$ cat config.mk
export PLATFORM = asap7
export DESIGN_NAME = output_cdf_fetch_ctrl
export DESIGN_NICKNAME = d
export VERILOG_FILES = /design/src/rtl/output_cdf_fetch_ctrl.sv
export SDC_FILE = /design/constraint.sdc
export NUM_CORES = 1
export LEC_CHECK = 0
export ABC_AREA = 1
export BUFFER_PORTS_ARGS = -buffer_cell BUFx2_ASAP7_75t_R
export CORE_ASPECT_RATIO = 1.75
export CORE_MARGIN = 2
export CORE_UTILIZATION = 45
export CORNER = BC
export CTS_CLUSTER_DIAMETER = 25
export CTS_CLUSTER_SIZE = 28
export DETAILED_ROUTE_END_ITERATION = 7
export GPL_TIMING_DRIVEN = 0
export PLACE_DENSITY = 0.69
export SYNTH_ARGS = -nofsm -noshare
export SYNTH_HDL_FRONTEND = slang
export SYNTH_SLANG_ARGS = --single-unit
$ cat constraint.sdc
# times in ps, capacitances in fF
create_clock -name clock -period 484 [get_ports clock]
set_clock_uncertainty 20 [all_clocks]
set_input_delay 0 -clock clock [delete_from_list [all_inputs] [get_ports clock]]
set_output_delay 0 -clock clock [all_outputs]
set_load 1 [all_outputs]
$ cat src/rtl/output_cdf_fetch_ctrl.sv
// Round-robin arbiter and sequencer for the single CDF-memory read port shared by two pixel lanes.
// Aligns the fetch-stage StartIn and lane tag with ReadBus data, and counts pixels per frame.
module output_cdf_fetch_ctrl #(
  parameter int ADDR_W = 8,
  parameter int CNT_W  = 20,
  parameter int RD_LAT = 1
) (
  input  logic              clock,
  input  logic              reset_n,
  input  logic              frame_start,
  input  logic [CNT_W-1:0]  num_pix,
  input  logic              down_ready,
  input  logic              req0,
  input  logic [ADDR_W-1:0] addr0,
  input  logic              req1,
  input  logic [ADDR_W-1:0] addr1,
  output logic              gnt0,
  output logic              gnt1,
  output logic              rd_en,
  output logic [ADDR_W-1:0] rd_addr,
  output logic              fetch_start,
  output logic              tag_out,
  output logic              tag_valid,
  output logic              busy,
  output logic              frame_done
);

  localparam logic [1:0] ST_IDLE  = 2'd0;
  localparam logic [1:0] ST_RUN   = 2'd1;
  localparam logic [1:0] ST_DRAIN = 2'd2;
  localparam logic [1:0] ST_DONE  = 2'd3;

  logic [1:0]        state_q, state_d;
  logic [CNT_W-1:0]  remaining_q, remaining_d;
  logic              rr_q, rr_d;
  logic              rd_en_q, rd_en_d;
  logic [ADDR_W-1:0] rd_addr_q, rd_addr_d;
  logic              rd_tag_q, rd_tag_d;
  logic [RD_LAT-1:0] lat_vld_q, lat_vld_d;
  logic [RD_LAT-1:0] lat_tag_q, lat_tag_d;
  logic              tag_valid_q, tag_valid_d;
  logic              tag_out_q, tag_out_d;
  logic              can_grant;
  logic              grant;
  logic              pipes_empty;

  // rr_q names the lane that wins when both lanes request in the same cycle.
  assign can_grant   = (state_q == ST_RUN) && down_ready && (remaining_q != '0);
  assign gnt0        = can_grant && req0 && (!req1 || !rr_q);
  assign gnt1        = can_grant && req1 && (!req0 || rr_q);
  assign grant       = gnt0 || gnt1;
  assign pipes_empty = !rd_en_q && (lat_vld_q == '0) && !tag_valid_q;

  always_comb begin
    state_d     = state_q;
    remaining_d = remaining_q;
    rr_d        = rr_q;
    rd_en_d     = grant;
    rd_addr_d   = rd_addr_q;
    rd_tag_d    = gnt1;
    lat_vld_d   = lat_vld_q;
    lat_tag_d   = lat_tag_q;
    tag_valid_d = lat_vld_q[RD_LAT-1];
    tag_out_d   = lat_tag_q[RD_LAT-1];

    if (grant) begin
      remaining_d = remaining_q - CNT_W'(1);
      rr_d        = gnt0;
      rd_addr_d   = gnt1 ? addr1 : addr0;
    end

    // Delay line covering the memory latency; its last stage is the StartIn strobe.
    lat_vld_d[0] = rd_en_q;
    lat_tag_d[0] = rd_tag_q;
    for (int i = 1; i < RD_LAT; i++) begin
      lat_vld_d[i] = lat_vld_q[i-1];
      lat_tag_d[i] = lat_tag_q[i-1];
    end

    case (state_q)
      ST_IDLE: begin
        if (frame_start) begin
          if (num_pix != '0) begin
            state_d     = ST_RUN;
            remaining_d = num_pix;
          end else begin
            state_d = ST_DONE;
          end
        end
      end
      ST_RUN: begin
        if (grant && (remaining_q == CNT_W'(1))) begin
          state_d = ST_DRAIN;
        end
      end
      ST_DRAIN: begin
        if (pipes_empty) begin
          state_d = ST_DONE;
        end
      end
      default: begin
        state_d = ST_IDLE;
      end
    endcase
  end

  always_ff @(posedge clock or negedge reset_n) begin
    if (!reset_n) begin
      state_q     <= ST_IDLE;
      remaining_q <= '0;
      rr_q        <= 1'b0;
      rd_en_q     <= 1'b0;
      rd_addr_q   <= '0;
      rd_tag_q    <= 1'b0;
      lat_vld_q   <= '0;
      lat_tag_q   <= '0;
      tag_valid_q <= 1'b0;
      tag_out_q   <= 1'b0;
    end else begin
      state_q     <= state_d;
      remaining_q <= remaining_d;
      rr_q        <= rr_d;
      rd_en_q     <= rd_en_d;
      rd_addr_q   <= rd_addr_d;
      rd_tag_q    <= rd_tag_d;
      lat_vld_q   <= lat_vld_d;
      lat_tag_q   <= lat_tag_d;
      tag_valid_q <= tag_valid_d;
      tag_out_q   <= tag_out_d;
    end
  end

  assign rd_en       = rd_en_q;
  assign rd_addr     = rd_addr_q;
  assign fetch_start = lat_vld_q[RD_LAT-1];
  assign tag_valid   = tag_valid_q;
  assign tag_out     = tag_out_q;
  assign busy        = (state_q == ST_RUN) || (state_q == ST_DRAIN);
  assign frame_done  = (state_q == ST_DONE);

endmodule

==> results of run 1 <==
## worst max-delay path by stage
| stage | from | to | slack (ps) | depth (start not counted) |
|---|---|---|---|---|
| 2_1_floorplan | remaining_q[11] | state_q[0] | 216 | 10 |
| 3_3_place_gp | remaining_q[11] | state_q[1] | 190 | 10 |
| 3_5_place_dp | remaining_q[11] | state_q[1] | 190 | 10 |
| 4_1_cts | remaining_q[11] | remaining_q[7] | 162 | 12 |
| 5_1_grt | remaining_q[11] | remaining_q[7] | 149 | 12 |
| 6_report | remaining_q[11] | remaining_q[7] | 160 | 12 |
## cell families after synthesis
kind of cell,count (synthesis)
XOR/XNOR,4
other,1
AO/OA/AOI/OAI,65
AND/OR/NAND/NOR,98
buffers and inverters,51
flip-flops,37
## through the flow
step | instances | utilization (%) | hold slack (ps)
6_report | 598 | 76.3 | 0.591
5_1_grt | 598 | 76.3 | 0.364
4_1_cts | 543 | 70.7 | -36.5
3_5_place_dp | 431 | 58.6 | -5.23
3_3_place_gp | 431 | 58.6 | -5.41
2_1_floorplan | 292 | - | -36.9
## layout by cell type (no fill, tap or decap), types with 5 or more instances in the layout
cell,count
BUFx2,218
INVx1,44
DFFASRHQNx1,37
TIEHIx1,37
NAND2x1,23
NOR2x1,22
AND2x2,19
OAI21x1,17
AO21x1,16
AOI21x1,11
OA21x2,8
AND3x1,8
OA22x2,8
OR4x1,7
BUFx4,5
## metal layers
| metal | wire length [µm] | share of wire [%] |
|---|---|---|
| M3 | 533 | 54 |
| M7 | 0 | 0 |
| M5 | 55 | 5.6 |
| M2 | 295 | 30 |
| M6 | 0 | 0 |
| M4 | 94 | 9.6 |
## layout make-up
cell class                      instances  area [µm²]  share of cell area [%]
Multi-Input combinational cell        167        17.4                    31.7
Timing Repair Buffer                  216        15.7                    28.8
Sequential cell                        37        14.0                    25.6
Tap cell                               82        2.39                    4.37
Inverter                               45        2.00                    3.65
Tie cell                               37        1.62                    2.96
Clock buffer                            8        1.09                    2.00
Buffer                                  6       0.496                   0.906
## worst max-delay path, delay by kind of cell, from the launching register on
kind | cells | cell delay [ps]
buffers and inverters | 4 | 83
AO/OA/AOI/OAI | 4 | 67
AND/OR/NAND/NOR | 4 | 80
flip-flops | 1 | 55
## sequential cells by signal (all words and copies together), names as in the netlist
signal / flops
remaining_q: 20
rr_q: 1
rd_en: 1
state_q: 2
lat_tag_d: 1
rd_addr: 8
tag_valid: 1
tag_out: 1
lat_tag_q: 1
fetch_start: 1
## cell usage after synthesis
cell type and count:
INVx1 44, DFFASRHQNx1 37, NAND2x1 23, NOR2x1 22, AND2x2 19, OAI21x1 17
AO21x1 16, AOI21x1 11, AND3x1 8, OA21x2 8, OA22x2 8, OR4x1 7
AOI22x1 4, BUFx3 4, OR2x2 4, OR3x1 4, NOR3x1 3, AND4x1 2
BUFx2 2, NAND2x2 2, NAND3x1 2, XNOR2x2 2, XOR2x2 2, AND5x1 1
INVx3 1, NOR2x2 1, OA31x2 1, TIEHIx1 1
## power by group through the flow
stage	Clock, µW	Combinational (µW)	Sequential [µW]
after floorplan	0	249	227
after global routing	101	419	233
final	97.0	400	229
after global placement	0	302	232
after CTS	97.7	373	229
after detailed placement	0	304	233
==> impl_metrics.yaml, run 1 <==
timing:
  fmax_mhz: 3090
  fin_crit_ps: 324
  worstMarginPinSlew_ps: 128
  slew_viol_final: 0
  hold_viol: 0
  setup_viol: 0
  relSlewSlack_pct: 60.0
  layout_worst_path_cycle_share_pct: 66.9
  rsz0062_at_grt: "no"
  setup_slack_ps: 160
  fin_tns_setup_ps: 0
power:
  swShare_pct: 37.3
  p_per_area_nw_per_um2: 13300
  pwr-share-clk_pct: 13.3
  p_sw_uw: 271
  fin_total_pwr_uw: 727
  pwr-share-seq_pct: 31.6
  pwr-share-comb_pct: 55.1
  p_leak_uw: 0.0284
  ir_drop_v: 0.00330
  cell_internal_pwr_uw: 456
placed_design:
  dp_hpwl_um: 618
  gp_congestion: 0.560
  pre_cts_slack_ps: 190
  port_buffers: 57
  dpl_cell_area_um2: 42.0
setup_path:
  rr_endpoint: "remaining_q[7]"
  worstPathRequired_ps: 493
  worstReg2RegStart: "remaining_q[11]"
  critPathMaxFanout: 10
  crit_chain: "NAND2x1, NOR2x1, NAND2x1, NOR2x2, AOI21x1, OAI21x1, INVx3, BUFx3, AOI22x1, BUFx2, OAI21x1, BUFx2"
  worstSetupPathType: "reg2reg"
  rrSetupSlack_ps: 160
  critPathSlowestCell: "DFFASRHQNx1"
  cp_data_arrival_time_ps: 333
  worst_r2r_path_depth: 12
  critPathCaptureType: "flip-flop"
  critPathMaxStageDelay_ps: 55
  cp-start-kind: "flip-flop"
yosys:
  synth_top_area_share_pct: 41.3
  synth_area_per_cell_um2: 0.133
  synthXorXnorAreaFrac_pct: 1.89
  synth_compound_area_share_pct: 22.0
  yosysTopAreaCell: "DFFASRHQNx1"
  synth_seq_cells: 37
  synth.cell_area_um2: 33.9
  ys_seq_area_share_pct: 41.3
  ys_types: 28
  yosysWarnings: 1
  synth_cells: 256
  synth_comb_area_leader: "simple AND/OR/NAND/NOR gates"
  synth-simple-area-share_pct: 27.3
  synth_area_leaders: "DFFASRHQNx1 41%, NAND2x1 5.9%, OAI21x1 5.8%"
  yosys.area_share.adder_pct: 0
floorplanning:
  dieWidth_um: 10.6
  dieArea_um2: 164
  initial_utilization_pct: 47.3
  boundaryPins: 58
  die_y_um: 15.5
  core_area_um2: 71.7
  rows: 41
route:
  dr.first_iter.drc_count: 75
  first_pass_iters: 2
  num_vias: 3320
  ant_nets: 0
  wl_per_cell_um: 1.64
  viasPerCell: 5.55
  drcViolationCount: 0
  wl_um: 979
clock_tree:
  clkLatencyLatePin_ps: 42
  post_cts_resized: 0
  cts_max_level: 2
  cts_sinks: 37
  root_buffer: "BUFx4"
  cts_tree: "built"
  clockBufferDepth: 2
  cts_setup_buffers: 0
  clkTransAtPathRegs_ps: 17
  ctsHoldBuffers: 104
  numCtsBuffers: 5
global_routing:
  overflow: 0
  use_m3_pct: 16.1
  use_m4_pct: 2.92
  first_global_vias: 3151
  use_m2_pct: 11.2
  grt_pass1_wl_um: 1460
  busiest_layer: "M3"
  grt_max_degree: 38
  grt.total_usage_pct: 6.88
cells_and_area:
  drive_above_1_share_pct: 53.9
  num-fill-cells: 383
  area_growth_pct: 61.3
  final_nets: 557
  finish.instance_area_um2: 54.7
  n_antenna_cell: 0
flow_run:
  max-cap-violations: 0
worst_hold_path:
  holdCritPathClass: "in2reg"
  whs_endpoint: "remaining_q[19]"
  holdPathStages: 7
  min_from: "num_pix[19]"
run_status:
  status: "finished clean"
(Power assumes the default switching activity.)
==> run 2, diff against run 1 <==
Clock period 484 ps to 330 ps, I/O delays scaled along.
==> run 2 against run 1 <==
Compared with the run above:
- combinational power increased by 48%
- register-to-register slack got worse by 140 ps
- cell area is 0.64% higher
- worst setup slack lost 140 ps
- clock power is 46% higher
- die area unchanged
- critical path depth is the same
- utilization is 0.49 points higher
- sequential share of layout area is 0.16 points lower
- first-iteration DRC count increased by 29%
- routed wire length fell by 0.10%
- sequential power increased by 47%
- largest cell class unchanged
==> impl_metrics.yaml, run 2 (same netlist as run 1, synthesis figures left out) <==
run_status:
  status: "finished clean"
global_routing:
  first_global_vias: 3151
  use_m3_pct: 16.1
  grt_pass1_wl_um: 1460
  grt_max_degree: 38
  use_m2_pct: 11.2
  grt.total_usage_pct: 6.88
  use_m4_pct: 2.92
  overflow: 0
  busiest_layer: "M3"
setup_path:
  rr_endpoint: "state_q[1]"
  cp-start-kind: "flip-flop"
  cp_data_arrival_time_ps: 318
  rrSetupSlack_ps: 21
  worst_path_dominant_cell_family: "simple AND/OR/NAND/NOR gates"
  crit_buf_inv: 3
  critPathSlowestCell: "DFFASRHQNx1"
  critPathCaptureType: "flip-flop"
  worstReg2RegStart: "remaining_q[11]"
  worst_r2r_path_depth: 12
  critPathMaxStageDelay_ps: 56
  critPathMaxFanout: 10
  worstSetupPathType: "reg2reg"
  crit_chain: "NAND2x1, NOR2x1, NAND2x1, NOR2x2, AOI21x1, OAI21x1, BUFx3, BUFx3, OAI21x1, NAND2x1, OAI21x1, BUFx2"
  worstPathRequired_ps: 339
route:
  ant_nets: 0
  dr.first_iter.drc_count: 97
  num_vias: 3320
  wl_um: 978
  first_pass_iters: 2
  viasPerCell: 5.51
  drcViolationCount: 0
  wl_per_cell_um: 1.62
timing:
  fmax_mhz: 3240
  setup_viol: 0
  fin_crit_ps: 309
  slew_viol_final: 0
  hold_viol: 0
  worstMarginPinSlew_ps: 128
  layout_worst_path_cycle_share_pct: 93.5
  rsz0062_at_grt: "no"
  relSlewSlack_pct: 60.1
  fin_tns_setup_ps: 0
floorplanning:
  dieWidth_um: 10.6
  boundaryPins: 58
  initial_utilization_pct: 47.3
  dieArea_um2: 164
  die_y_um: 15.5
  rows: 41
  core_area_um2: 71.7
power:
  p_leak_uw: 0.0289
  p_per_area_nw_per_um2: 19500
  ir_drop_v: 0.00486
cells_and_area:
  final_nets: 561
  largest_register_ffs: 20
  largest_register: "remaining_q"
  drive_above_1_share_pct: 54.2
  mostFrequentLayoutCell: "BUFx2"
  most-common-layout-cells: "218 x BUFx2, 44 x INVx1, 37 x DFFASRHQNx1, 37 x TIEHIx1, 23 x NAND2x1"
  n_antenna_cell: 0
  post-route-util_pct: 76.8
  num-fill-cells: 386
  area_growth_pct: 62.4
worst_hold_path:
  min_from: "req0"
  holdCritPathClass: "in2reg"
  whs_endpoint: "rd_en"
  holdPathStages: 5
placed_design:
  port_buffers: 57
  dp_hpwl_um: 618
  gp_congestion: 0.560
clock_tree:
  clkLatencyLatePin_ps: 42
  numCtsBuffers: 5
  post_cts_resized: 0
  cts_tree: "built"
  cts_max_level: 2
  root_buffer: "BUFx4"
  clockBufferDepth: 2
  clkTransAtPathRegs_ps: 17
  cts_sinks: 37
flow_run:
  max-cap-violations: 0
-- run 2: changes by cell type in the layout (fill, tap and decap cells not counted) --
cell	previous run	this run
BUFx3	4	8
-- run 2: how the worst max path moves through the flow --
stage	depth (start not counted)	slack [ps]	startpoint	endpoint
floorplan	10	62	remaining_q[11]	state_q[0]
global placement	10	36	remaining_q[11]	state_q[1]
detailed placement	10	36	remaining_q[11]	state_q[1]
CTS	12	8	remaining_q[11]	remaining_q[7]
global route	12	10	remaining_q[11]	state_q[1]
finish	12	21	remaining_q[11]	state_q[1]
-- run 2: worst reg2reg max path, stage delays in order, from the launching register on --
cell         delay (ps)
DFFASRHQNx1          56
NAND2x1              22
NOR2x1               20
NAND2x1              23
NOR2x2               17
AOI21x1              18
OAI21x1              20
BUFx3                23
BUFx3                22
OAI21x1              18
NAND2x1              13
OAI21x1              10
BUFx2                14
-- run 2: area by class of cell --
type,instances,area [µm²],area share (%)
repair buffers,220,16.1,29.2
inverters,45,2.00,3.63
clock buffers,8,1.09,1.99
tie cells,37,1.62,2.94
well taps,82,2.39,4.34
multi-input cells,167,17.4,31.5
plain buffers,6,0.496,0.900
flip-flops and latches,37,14.0,25.5
-- run 2: timing repair --
item / CTS / global route
hold buffers: 104 / 55
setup endpoints to repair: 0 / 1
setup buffers: 0 / 4
endpoints found under the hold margin: 69 / 29
-- run 2: power by group --
part	switching, µW	internal (µW)	leakage [µW]	total, µW
Combinational	277	316	0.0237	593
Clock	58.3	83.7	0.000913	142
Sequential	62.8	274	0.00430	337
-- run 2: routing by layer --
layer	wire, µm	share of wire [%]
M3	535	55
M4	97	9.9
M5	53	5.4
M7	0	0
M6	0	0
M2	291	30
-- run 2: per-stage QoR --
stage / cells / power (µW) / hold WS [ps] / area, µm² / worst slack, ps
finish: 602 / 1070 / 0.0519 / 55.1 / 21.4
global route: 602 / 1110 / 0.364 / 55.1 / 10.4
CTS: 543 / 1030 / -36.5 / 50.7 / 7.65
detailed placement: 431 / 787 / -5.23 / 42.0 / 35.6
global placement: 431 / 783 / -5.41 / 42.0 / 36.3
floorplan: 292 / 698 / -36.9 / 35.5 / 62.2
